$ cat config.mk
export PLATFORM = asap7
export DESIGN_NAME = npu_loop_seq
export DESIGN_NICKNAME = d
export VERILOG_FILES = /design/src/rtl/npu_loop_seq.sv
export SDC_FILE = /design/constraint.sdc
export NUM_CORES = 1
export LEC_CHECK = 0
export BUFFER_PORTS_ARGS = -buffer_cell BUFx4_ASAP7_75t_R
export CORE_AREA = 1 1 10.7 10.9
export CORNER = BC
export DETAILED_ROUTE_END_ITERATION = 16
export DIE_AREA = 0 0 11.7 11.9
export PLACE_DENSITY = 0.69
export SLEW_MARGIN = 0
export SYNTH_ARGS = -nofsm -noshare
export SYNTH_HDL_FRONTEND = slang
export SYNTH_SLANG_ARGS = --single-unit
$ cat constraint.sdc
# times in ps, capacitances in fF
create_clock -name clk -period 550 [get_ports clk]
set_input_delay 82.5 -clock clk [delete_from_list [all_inputs] [get_ports clk]]
set_output_delay 82.5 -clock clk [all_outputs]
set_load 2 [all_outputs]
$ cat src/rtl/npu_loop_seq.sv
// npu_loop_seq: layer loop sequencer for the NPU PE array.
// Latches one array-reload configuration on start, then walks the
// nested loop ofmap > ifmap > input tile > kernel tap, closing every
// ofmap with a write-back burst of o_tile+1 cycles.
//
// Ports:
//   clk, rst          clock, synchronous active-high reset
//   start             run request, honoured in IDLE only
//   c1_c2_n, arv_*    layer select and loop limits from the config block
//   stall             datapath back-pressure, freezes RUN/WB
//   busy, done        layer in flight / one-cycle end-of-layer pulse
//   layer_c1_c2_n     latched layer select
//   ckgate            latched active column count
//   k_idx..ofm_idx    loop indices for address generation
//   acc_en, acc_clr   PE accumulate strobe and first-accumulation flag
//   wb_en, wb_tile    write-back strobe and output tile index

module npu_loop_seq #(
    parameter int CLOG2K = 3,
    parameter int CLOG2W = 5,
    parameter int CLOG2T = 4,
    parameter int CLOG2B = 4,
    parameter int CLOG2C = 5
) (
    input  logic              clk,
    input  logic              rst,
    input  logic              start,
    input  logic              c1_c2_n,
    input  logic [CLOG2K-1:0] arv_ksize,
    input  logic [CLOG2W-1:0] arv_ckgate,
    input  logic [CLOG2T-1:0] arv_i_tile,
    input  logic [CLOG2T-1:0] arv_o_tile,
    input  logic [CLOG2B-1:0] arv_ifmaps,
    input  logic [CLOG2C-1:0] arv_ofmaps,
    input  logic              stall,
    output logic              busy,
    output logic              done,
    output logic              layer_c1_c2_n,
    output logic [CLOG2W-1:0] ckgate,
    output logic [CLOG2K-1:0] k_idx,
    output logic [CLOG2T-1:0] tile_idx,
    output logic [CLOG2B-1:0] ifm_idx,
    output logic [CLOG2C-1:0] ofm_idx,
    output logic              acc_en,
    output logic              acc_clr,
    output logic              wb_en,
    output logic [CLOG2T-1:0] wb_tile
);

    typedef enum logic [1:0] {
        S_IDLE = 2'd0,
        S_RUN  = 2'd1,
        S_WB   = 2'd2,
        S_DONE = 2'd3
    } state_e;

    localparam logic [CLOG2K-1:0] K_ONE = 1;
    localparam logic [CLOG2T-1:0] T_ONE = 1;
    localparam logic [CLOG2B-1:0] B_ONE = 1;
    localparam logic [CLOG2C-1:0] C_ONE = 1;

    state_e state_q, state_d;

    // Shadow copy of the configuration, frozen for the whole layer
    logic [CLOG2K-1:0] lim_k_q;
    logic [CLOG2T-1:0] lim_it_q;
    logic [CLOG2T-1:0] lim_ot_q;
    logic [CLOG2B-1:0] lim_ifm_q;
    logic [CLOG2C-1:0] lim_ofm_q;
    logic [CLOG2W-1:0] ckgate_q;
    logic              layer_q;
    logic              cfg_ld;

    // Loop counters
    logic [CLOG2K-1:0] k_q, k_d;
    logic [CLOG2T-1:0] tile_q, tile_d;
    logic [CLOG2B-1:0] ifm_q, ifm_d;
    logic [CLOG2C-1:0] ofm_q, ofm_d;
    logic [CLOG2T-1:0] wbt_q, wbt_d;

    logic last_k, last_t, last_i, last_o, last_w;
    logic run_go, wb_go;

    assign last_k = (k_q == lim_k_q);
    assign last_t = (tile_q == lim_it_q);
    assign last_i = (ifm_q == lim_ifm_q);
    assign last_o = (ofm_q == lim_ofm_q);
    assign last_w = (wbt_q == lim_ot_q);

    assign run_go = (state_q == S_RUN) && !stall;
    assign wb_go  = (state_q == S_WB) && !stall;

    always_comb begin
        state_d = state_q;
        k_d     = k_q;
        tile_d  = tile_q;
        ifm_d   = ifm_q;
        ofm_d   = ofm_q;
        wbt_d   = wbt_q;
        cfg_ld  = 1'b0;
        unique case (state_q)
            S_IDLE: begin
                if (start) begin
                    cfg_ld  = 1'b1;
                    k_d     = '0;
                    tile_d  = '0;
                    ifm_d   = '0;
                    ofm_d   = '0;
                    wbt_d   = '0;
                    state_d = S_RUN;
                end
            end
            S_RUN: begin
                // Ripple increment: k -> tile -> ifm, each wrapping
                // to zero once it has reached its limit.
                if (run_go) begin
                    if (!last_k) begin
                        k_d = k_q + K_ONE;
                    end else begin
                        k_d = '0;
                        if (!last_t) begin
                            tile_d = tile_q + T_ONE;
                        end else begin
                            tile_d = '0;
                            if (!last_i) begin
                                ifm_d = ifm_q + B_ONE;
                            end else begin
                                ifm_d   = '0;
                                state_d = S_WB;
                            end
                        end
                    end
                end
            end
            S_WB: begin
                if (wb_go) begin
                    if (!last_w) begin
                        wbt_d = wbt_q + T_ONE;
                    end else begin
                        wbt_d = '0;
                        if (last_o) begin
                            state_d = S_DONE;
                        end else begin
                            ofm_d   = ofm_q + C_ONE;
                            state_d = S_RUN;
                        end
                    end
                end
            end
            S_DONE: begin
                state_d = S_IDLE;
            end
            default: begin
                state_d = S_IDLE;
            end
        endcase
    end

    always_ff @(posedge clk) begin
        if (rst) begin
            state_q   <= S_IDLE;
            k_q       <= '0;
            tile_q    <= '0;
            ifm_q     <= '0;
            ofm_q     <= '0;
            wbt_q     <= '0;
            lim_k_q   <= '0;
            lim_it_q  <= '0;
            lim_ot_q  <= '0;
            lim_ifm_q <= '0;
            lim_ofm_q <= '0;
            ckgate_q  <= '0;
            layer_q   <= 1'b0;
        end else begin
            state_q <= state_d;
            k_q     <= k_d;
            tile_q  <= tile_d;
            ifm_q   <= ifm_d;
            ofm_q   <= ofm_d;
            wbt_q   <= wbt_d;
            if (cfg_ld) begin
                lim_k_q   <= arv_ksize;
                lim_it_q  <= arv_i_tile;
                lim_ot_q  <= arv_o_tile;
                lim_ifm_q <= arv_ifmaps;
                lim_ofm_q <= arv_ofmaps;
                ckgate_q  <= arv_ckgate;
                layer_q   <= c1_c2_n;
            end
        end
    end

    assign busy          = (state_q != S_IDLE);
    assign done          = (state_q == S_DONE);
    assign layer_c1_c2_n = layer_q;
    assign ckgate        = ckgate_q;
    assign k_idx         = k_q;
    assign tile_idx      = tile_q;
    assign ifm_idx       = ifm_q;
    assign ofm_idx       = ofm_q;
    assign acc_en        = run_go;
    // First accumulation of an ofmap: every tile at ifmap 0, tap 0
    assign acc_clr       = run_go && (ifm_q == '0) && (k_q == '0);
    assign wb_en         = wb_go;
    assign wb_tile       = wbt_q;

endmodule

==> implementation parameters, run 1 <==
Parameter                              Value

Clock tree
  Buffers inserted during post-CTS setup optimization ... 0
  TritonCTS Buffers ... 5
  Number of H-tree levels ... 2
  Clock-pin slew reported for the worst setup and hold paths after clock tree synthesis ... 31 ps
  Hold-fix buffer count after cts ... 0
  Deepest clock path buffer count ... 2
  PostCTS Resize Cnt ... 0
  Worst skew pair latency ... 42 ps
  Total number of clock tree sinks ... 48
  Library cell used as clock root buffer ... BUFx2_ASAP7_75t_R
  Clock tree from TritonCTS ... built

Yosys
  Top cells by area, synth ... DFFHQNx1_ASAP7_75t_R (38%), OA211x2_ASAP7_75t_R (9.2%), XOR2x2_ASAP7_75t_R (8.7%)
  Async set-or-reset flop fraction in the synthesized netlist ... 0%
  Post-Synthesis Cell Area ... 36.86 um^2
  Leading cell type by number of instances after synthesis ... DFFHQNx1_ASAP7_75t_R
  List of most frequent post-synthesis cells ... DFFHQNx1_ASAP7_75t_R (48), NAND2x1_ASAP7_75t_R (33), INVx1_ASAP7_75t_R (31)
  Area leader, netlist ... DFFHQNx1_ASAP7_75t_R
  Share of the synthesized area in the top cell type ... 37.97%
  Average instance area after synthesis ... 0.1345 um^2
  Most instantiated flip-flop cell in the synthesis netlist ... DFFHQNx1_ASAP7_75t_R
  Yosys reg bits ... 48
  Yosys warning total ... 1
  Number of cells produced by synthesis ... 274
  Yosys cell types ... 32
  Share of the yosys chip area belonging to registers ... 37.97%
  Syn_nets ... 304

Global routing
  First-pass GRT wire length ... 1117 um
  Total gr overflow ... 0
  Overall track demand over capacity in global routing ... 6.130%
  Maximum number of pins on one net before global-route repair ... 55
  Via count of the first global-routing pass ... 2533

Place
  Detail Placement HPWL ... 501.2 um
  Last weighted congestion value of the routability-driven placer ... 0.5514
  Number of buffers added on ports ... 60
  Dpl cells ... 392
  Worst-case setup slack after placement ... 228.4 ps
  Placed Instance Area ... 43.84 um^2

Floorplan
  Initial Utilization ... 39.23%
  Row count ... 36
  Area of the core ... 93.95 um^2
  Overall die width ... 11.70 um
  Top Ports ... 61
  DIE AREA ... 139.2 um^2
  Floorplan die height ... 11.90 um

Layout
  Share of layout cells above drive strength 1 ... 44.51%
  Syn-to-layout area delta ... 20.97%
  Storage cell area ... 14.00 um^2
  Area of all placed cells without fillers ... 44.59 um^2
  Count of non-filler cells in the finished layout ... 400
  Layout Utilization ... 47.46%
  Post-layout nets ... 357
  Number of inserted diodes ... 0
  Fillers ... 485
  Multi-input gate area ... 20.12 um^2

Route
  Vias per Instance ... 6.645
  Violation count after the first detailed-routing iteration ... 86
  Number of iterations in the first detailed-routing pass ... 4
  Vias after detailed routing ... 2658
  Routed len/inst ... 1.730 um
  Detailed Route WL ... 692 um
  Number of remaining DRC errors ... 0
  ANT nets after route ... 0

Timing
  Worst max-slew margin expressed relative to the limit ... 39.04%
  Slew Limit Fails ... 0
  Hold Violations, Final ... 0
  Period utilization ... 59.21%
  Slew at the pin with the worst max-slew slack ... 195.1 ps
  Post-route worst hold slack ... 49.79 ps
  Highest Clock Rate ... 3071 MHz
  Post-route worst setup slack ... 224.4 ps
  Final setup violation count ... 0
  Setup Total Neg Slack ... 0 ps
  Time the worst path needs with I/O delays and setup ... 325.6 ps
  Layout Skew ... 4.134 ps
  Unrepaired setup endpoints after global routing ... false

Critical path
  Endpoint arrival time on the critical path ... 243 ps
  R2R Path End ... tile_idx[3]
  Top fanout value on the critical path ... 12
  Worst setup path endpoint ... acc_clr
  Data required time at the worst endpoint ... 468 ps
  Kind of start point of the critical path ... flop
  Flop2flop setup slack ... 251 ps
  Worst flop-to-flop path startpoint ... state_q[0]
  Kind of capture point of the worst setup path ... output port
  R2R cell count ... 6
  Critical Path Start ... state_q[0]
  Critical setup path kind ... flop to output port

Min path
  Type of the tightest min-delay check ... flop to flop
  Hold Crit Depth ... 1

Run status
  Status ... complete, no violations

Power and ir drop
  Total Power Consumption ... 0.5910 mW
  Power per cell area ... 13260 mW/mm^2
  Total leakage power ... 28.71 nW
  Peak supply drop ... 4.309 mV

Job
  Number of max-cap violations ... 0
==> cells in the final DEF (no fill, tap or decap), drive strengths merged, types with 3 or more instances in the layout <==
master,n
XOR2,20
OR4,9
OR2,4
AO221,3
AND4,7
NOR2,4
OA21,6
XNOR2,4
OA211,29
OR3,11
AND2,8
OAI21,5
AO32,6
INV,33
AND3,11
AND5,3
AO21,4
NAND2,33
BUF,68
DFFHQN,48
==> per-layer routing <==
metal / GRT usage [%] / routed length, um / vias to the layer above
M2: 14.08 / 267 / 1386
M4: 2.545 / 76 / 38
M1: - / - / 1064
M3: 11.26 / 311 / 170
M5: 2.255 / 36 / 0
M7: 0 / 0 / -
M6: 0 / 0 / 0
==> how the worst min path moves through the flow <==
stage | from | slack, ps | to
floorplan | ofm_idx[2] | 45 | ofm_idx[2]
global placement | ofm_idx[2] | 48 | ofm_idx[2]
detailed placement | ofm_idx[2] | 48 | ofm_idx[2]
CTS | ofm_idx[2] | 50 | ofm_idx[2]
global route | ofm_idx[2] | 52 | ofm_idx[2]
finish | ofm_idx[2] | 50 | ofm_idx[2]
==> flip-flops by register name (all words and copies together), names as in the netlist <==
| name | count |
|---|---|
| ckgate | 5 |
| ifm_idx | 4 |
| k_idx | 3 |
| layer_c1_c2_n | 1 |
| lim_ifm_q | 4 |
| lim_it_q | 4 |
| lim_k_q | 3 |
| lim_ofm_q | 5 |
| lim_ot_q | 4 |
| ofm_idx | 5 |
| state_q | 2 |
| tile_idx | 4 |
| wb_tile | 4 |
==> worst max-delay path: stages, from the launching register on <==
cell	delay (ps)
DFFHQNx1_ASAP7_75t_R	77
INVx1_ASAP7_75t_R	42
AND3x1_ASAP7_75t_R	29
AND5x1_ASAP7_75t_R	32
BUFx4_ASAP7_75t_R	20
==> power breakdown <==
part / switching (mW) / internal [mW] / total (mW)
clock network: 0.0430 / 0.0282 / 0.0712
registers: 0.0361 / 0.177 / 0.213
logic: 0.146 / 0.161 / 0.306
total: 0.225 / 0.366 / 0.591
==> cell type report <==
cell class	instances	area share, %
multi-input combinational	179	45.13
timing repair buffer	61	13.93
clock buffer	7	1.504
tap	72	4.709
inverter	32	3.172
sequential	48	31.39
clock inverter	1	0.1635
==> cell families after synthesis <==
logic type | share of synthesized area (%)
buf+inv | 7.437
flops | 37.97
fa+ha+maj | 0.3560
compound gates | 19.26
simple gates | 24.53
xor+xnor | 10.44
Note: power is estimated with default switching activity, not from simulation.
==> run 2: changes to the inputs <==
==> constraint.sdc (replaced) <==
# times in ps, capacitances in fF
create_clock -name clk -period 340 [get_ports clk]
set_input_delay 51 -clock clk [delete_from_list [all_inputs] [get_ports clk]]
set_output_delay 51 -clock clk [all_outputs]
set_load 2 [all_outputs]
==> implementation parameters, run 2 (synthesis gave the netlist of run 1 again) <==
Parameter                              Value

Run status
  Status ... complete, no violations

Power and ir drop
  Part of the power in the clock network ... 14.0%
  Total Power Consumption ... 0.9762 mW
  Share of power burned in combinational logic ... 50.7%
  Power per cell area ... 21750 mW/mm^2
  Net Sw Frac ... 36.94%
  Total leakage power ... 29.00 nW
  Peak supply drop ... 4.964 mV
  Internal Power ... 0.6156 mW
  Share of total power in sequential cells ... 35.3%
  Power dissipated by switching net loads ... 0.3606 mW

Route
  Detailed Route WL ... 691 um
  Vias after detailed routing ... 2572
  Vias per Instance ... 6.414
  ANT nets after route ... 0
  Violation count after the first detailed-routing iteration ... 94
  Number of iterations in the first detailed-routing pass ... 3
  Routed len/inst ... 1.723 um
  Number of remaining DRC errors ... 0

Floorplan
  Area of the core ... 93.95 um^2
  Overall die width ... 11.70 um
  Initial Utilization ... 39.23%
  DIE AREA ... 139.2 um^2
  Floorplan die height ... 11.90 um
  Row count ... 36
  Top Ports ... 61

Global routing
  Overall track demand over capacity in global routing ... 6.392%
  Maximum number of pins on one net before global-route repair ... 53
  Via count of the first global-routing pass ... 2563
  First-pass GRT wire length ... 1150 um
  Total gr overflow ... 0

Timing
  Final setup violation count ... 0
  Layout Skew ... 4.779 ps
  Worst max-slew margin expressed relative to the limit ... 49.12%
  Slew at the pin with the worst max-slew slack ... 162.8 ps
  Unrepaired setup endpoints after global routing ... false
  Period utilization ... 84.92%
  Post-route worst setup slack ... 51.27 ps
  Slew Limit Fails ... 0
  Time the worst path needs with I/O delays and setup ... 288.7 ps
  Setup Total Neg Slack ... 0 ps
  Hold Violations, Final ... 0
  Highest Clock Rate ... 3463 MHz
  Post-route worst hold slack ... 22.24 ps

Clock tree
  Number of H-tree levels ... 2
  Library cell used as clock root buffer ... BUFx2_ASAP7_75t_R
  TritonCTS Buffers ... 5
  Total number of clock tree sinks ... 48
  Buffers inserted during post-CTS setup optimization ... 0
  Clock-pin slew reported for the worst setup and hold paths after clock tree synthesis ... 33 ps
  Worst skew pair latency ... 43 ps
  PostCTS Resize Cnt ... 0
  Clock tree from TritonCTS ... built
  Hold-fix buffer count after cts ... 0
  Deepest clock path buffer count ... 2

Layout
  Post-layout nets ... 358
  Highest-count cells in the layout ignoring fill and taps ... BUFx4_ASAP7_75t_R (60), DFFHQNx1_ASAP7_75t_R (48), NAND2x1_ASAP7_75t_R (33), INVx1_ASAP7_75t_R (31), OA211x2_ASAP7_75t_R (29)
  Most frequent standard cell in the layout excluding fill and tap cells ... BUFx4_ASAP7_75t_R
  Area of all placed cells without fillers ... 44.88 um^2
  Syn-to-layout area delta ... 21.76%
  Number of inserted diodes ... 0
  Share of layout cells above drive strength 1 ... 44.68%

Place
  Last weighted congestion value of the routability-driven placer ... 0.5681
  Worst-case setup slack after placement ... 92.19 ps
  Placed Instance Area ... 43.93 um^2
  Detail Placement HPWL ... 508.7 um
  Number of buffers added on ports ... 60

Critical path
  Kind of start point of the critical path ... flop
  Endpoint arrival time on the critical path ... 238 ps
  Kind of capture point of the worst setup path ... output port
  Data required time at the worst endpoint ... 289 ps
  Flop2flop setup slack ... 91 ps
  Top fanout value on the critical path ... 12
  Critical setup path kind ... flop to output port

Job
  Number of max-cap violations ... 0

Min path
  Type of the tightest min-delay check ... primary input to flop
==> run 2: changes by cell type in the layout (fill, tap and decap cells not counted), sizes merged <==
cell	previous run	this run
BUF	68	70
INV	33	32
==> run 2: metrics by stage <==
stage,instances,util [%]
floorplan,274,-
global placement,393,46.76
detailed placement,393,46.76
CTS,401,47.77
global route,401,47.77
finish,401,47.77
==> run 2: layout make-up <==
type,count,area (um^2)
multi-input cells,179,20.12
inverters,32,1.414
clock buffers,8,0.9477
flip-flops and latches,48,14.00
repair buffers,62,6.299
well taps,72,2.100
fillers,489,49.08
==> run 2: worst max-delay path, stage by stage (launching register included) <==
cell and delay, ps:
DFFHQNx1_ASAP7_75t_R 75, INVx1_ASAP7_75t_R 39, AND3x1_ASAP7_75t_R 27, AND5x1_ASAP7_75t_R 32, BUFx4_ASAP7_75t_R 21
==> run 2: routing by layer <==
layer | up-vias | GRT usage (%) | routed length [um]
M3 | 131 | 11.78 | 312
M4 | 36 | 2.371 | 56
M1 | 1066 | - | -
M2 | 1339 | 14.33 | 281
M5 | 0 | 3.016 | 41
M7 | - | 0 | 0
M6 | 0 | 0 | 0
==> run 2: worst paths after layout <==
check	start	to	depth (start not counted)
setup / recovery	state_q[0]	acc_clr	4
hold / removal	rst	ofm_idx[2]	2
setup reg to reg	state_q[0]	tile_idx[1]	5
hold reg to reg	ofm_idx[2]	ofm_idx[2]	1
==> run 2: power by group through the flow <==
| stage | sequential (mW) | clock [mW] | combinational [mW] |
|---|---|---|---|
| 2_1_floorplan | 0.335 | 0 | 0.444 |
| 3_3_place_gp | 0.354 | 0 | 0.489 |
| 3_5_place_dp | 0.354 | 0 | 0.490 |
| 4_1_cts | 0.345 | 0.140 | 0.492 |
| 5_1_grt | 0.349 | 0.146 | 0.516 |
| 6_report | 0.345 | 0.136 | 0.495 |
==> run 3: changes to the inputs <==
--- a/config.mk
+++ b/config.mk
@@ -10,7 +10,7 @@
 export CORNER = BC
 export DETAILED_ROUTE_END_ITERATION = 16
 export DIE_AREA = 0 0 11.7 11.9
-export PLACE_DENSITY = 0.69
+export PLACE_DENSITY = 0.72
 export SLEW_MARGIN = 0
 export SYNTH_ARGS = -nofsm -noshare
 export SYNTH_HDL_FRONTEND = slang
==> constraint.sdc (replaced) <==
# times in ps, capacitances in fF
create_clock -name clk -period 230 [get_ports clk]
set_input_delay 34.5 -clock clk [delete_from_list [all_inputs] [get_ports clk]]
set_output_delay 34.5 -clock clk [all_outputs]
set_load 2 [all_outputs]
==> implementation parameters, run 3 (synthesis gave the netlist of run 1 again) <==
Parameter                              Value

Timing
  Setup Total Neg Slack ... 0 ps
  Slew Limit Fails ... 0
  Period utilization ... 97.82%
  Unrepaired setup endpoints after global routing ... false
  Slew at the pin with the worst max-slew slack ... 122.1 ps
  Time the worst path needs with I/O delays and setup ... 225.0 ps
  Worst max-slew margin expressed relative to the limit ... 61.84%
  Post-route worst setup slack ... 5.019 ps
  Final setup violation count ... 0
  Highest Clock Rate ... 4445 MHz
  Layout Skew ... 5.240 ps
  Hold Violations, Final ... 0

Clock tree
  Number of H-tree levels ... 2
  Clock-pin slew reported for the worst setup and hold paths after clock tree synthesis ... 32 ps
  Library cell used as clock root buffer ... BUFx2_ASAP7_75t_R
  Deepest clock path buffer count ... 2
  Clock tree from TritonCTS ... built
  Total number of clock tree sinks ... 48
  Worst skew pair latency ... 43 ps
  TritonCTS Buffers ... 5

Layout
  Storage cell area ... 14.03 um^2
  Post-layout nets ... 370
  Area of all placed cells without fillers ... 46.09 um^2
  Most frequent standard cell in the layout excluding fill and tap cells ... BUFx4_ASAP7_75t_R
  Multi-input gate area ... 20.24 um^2
  Syn-to-layout area delta ... 25.04%
  Highest-count cells in the layout ignoring fill and taps ... BUFx4_ASAP7_75t_R (60), DFFHQNx1_ASAP7_75t_R (46), NAND2x1_ASAP7_75t_R (33), INVx1_ASAP7_75t_R (30), OA211x2_ASAP7_75t_R (29)
  Fillers ... 488
  Share of layout cells above drive strength 1 ... 47.80%
  Number of inserted diodes ... 0

Power and ir drop
  Internal Power ... 0.9349 mW
  Share of total power in sequential cells ... 32.8%
  Net Sw Frac ... 36.92%
  Power dissipated by switching net loads ... 0.5472 mW
  Total leakage power ... 30.53 nW
  Peak supply drop ... 9.433 mV
  Total Power Consumption ... 1.482 mW
  Share of power burned in combinational logic ... 53.5%
  Part of the power in the clock network ... 13.7%
  Power per cell area ... 32160 mW/mm^2

Global routing
  First-pass GRT wire length ... 1172 um
  Maximum number of pins on one net before global-route repair ... 53
  Via count of the first global-routing pass ... 2606
  Overall track demand over capacity in global routing ... 6.508%
  Total gr overflow ... 0

Critical path
  R2R cell count ... 6
  Data required time at the worst endpoint ... 196 ps
  Kind of capture point of the worst setup path ... output port
  Slowest cell on the critical path ... DFFHQNx2_ASAP7_75t_R
  Crit-path leading delay family ... simple AND/OR/NAND/NOR gates
  Endpoint arrival time on the critical path ... 190 ps
  Top fanout value on the critical path ... 5
  Ordered cell list for the critical path ... INVx2 > BUFx3 > AND3x4 > AND5x1 > BUFx4
  Kind of start point of the critical path ... flop
  Critical setup path kind ... flop to output port
  Critical path depth ... 5
  Peak per-stage delay on the critical path ... 48 ps
  Critical path buffers and inverters ... 3

Min path
  Hold Crit Depth ... 2
  Type of the tightest min-delay check ... primary input to flop

Route
  Violation count after the first detailed-routing iteration ... 51
  Number of iterations in the first detailed-routing pass ... 4
  ANT nets after route ... 0
  Vias after detailed routing ... 2698
  Routed len/inst ... 1.731 um
  Number of remaining DRC errors ... 0
  Vias per Instance ... 6.533
  Detailed Route WL ... 715 um

Floorplan
  Overall die width ... 11.70 um
  Initial Utilization ... 39.23%
  Area of the core ... 93.95 um^2
  Row count ... 36
  DIE AREA ... 139.2 um^2
  Floorplan die height ... 11.90 um
  Top Ports ... 61

Job
  Number of max-cap violations ... 0

Place
  Detail Placement HPWL ... 538.4 um
  Worst-case setup slack after placement ... 15.65 ps
  Last weighted congestion value of the routability-driven placer ... 0.5629
  Placed Instance Area ... 44.80 um^2
  Number of buffers added on ports ... 60

Run status
  Status ... complete, no violations
## run 3: cell count changes in the layout (fill, tap and decap cells not counted), sizes merged
cell  delta
BUF     +12
## run 3: metrics by stage
stage	hold slack, ps	utilization (%)	instances
4_1_cts	6.526	48.84	412
2_1_floorplan	44.61	-	274
6_report	6.623	49.05	413
3_5_place_dp	48.59	47.69	403
5_1_grt	6.916	49.05	413
3_3_place_gp	47.27	47.69	403
## run 3: power groups by stage
stage / logic [mW] / registers [mW] / clock network (mW)
3_3_place_gp: 0.764 / 0.502 / 0
4_1_cts: 0.784 / 0.487 / 0.206
6_report: 0.793 / 0.486 / 0.203
5_1_grt: 0.828 / 0.492 / 0.213
2_1_floorplan: 0.656 / 0.495 / 0
3_5_place_dp: 0.769 / 0.503 / 0
## run 3: layout make-up
cell class,instances,share of cell area (%)
multi-input combinational,179,43.91
sequential,48,30.43
timing repair buffer,74,15.94
tap,72,4.556
inverter,32,3.100
clock buffer,8,2.056
## run 3: per-layer routing
layer,vias up,routed length [um],global-route usage (%)
M1,1090,-,-
M2,1404,286,14.91
M3,172,317,12.02
M4,32,76,2.545
M5,0,35,2.498
M6,0,0,0
M7,-,0,0
## run 3: path summary, 6_finish.rpt
kind	from	to	slack, ps
max	state_q[0]	acc_clr	5
min	rst	ofm_idx[2]	7
max reg2reg	state_q[0]	ofm_idx[3]	13
min reg2reg	ofm_idx[2]	ofm_idx[2]	50
## run 3: worst register-to-register path, stage delays in order (launching register included)
cell and delay [ps]:
DFFHQNx2_ASAP7_75t_R 48, BUFx3_ASAP7_75t_R 21, BUFx3_ASAP7_75t_R 21, MAJx2_ASAP7_75t_R 24
AO32x1_ASAP7_75t_R 43, NOR3x1_ASAP7_75t_R 27, AO32x1_ASAP7_75t_R 23
## run 3: repair_timing
action                     4_1_cts  5_1_grt
resized for setup                3        1
setup buffers                    1        1
hold buffers                     0        0
setup endpoints to repair        1        1
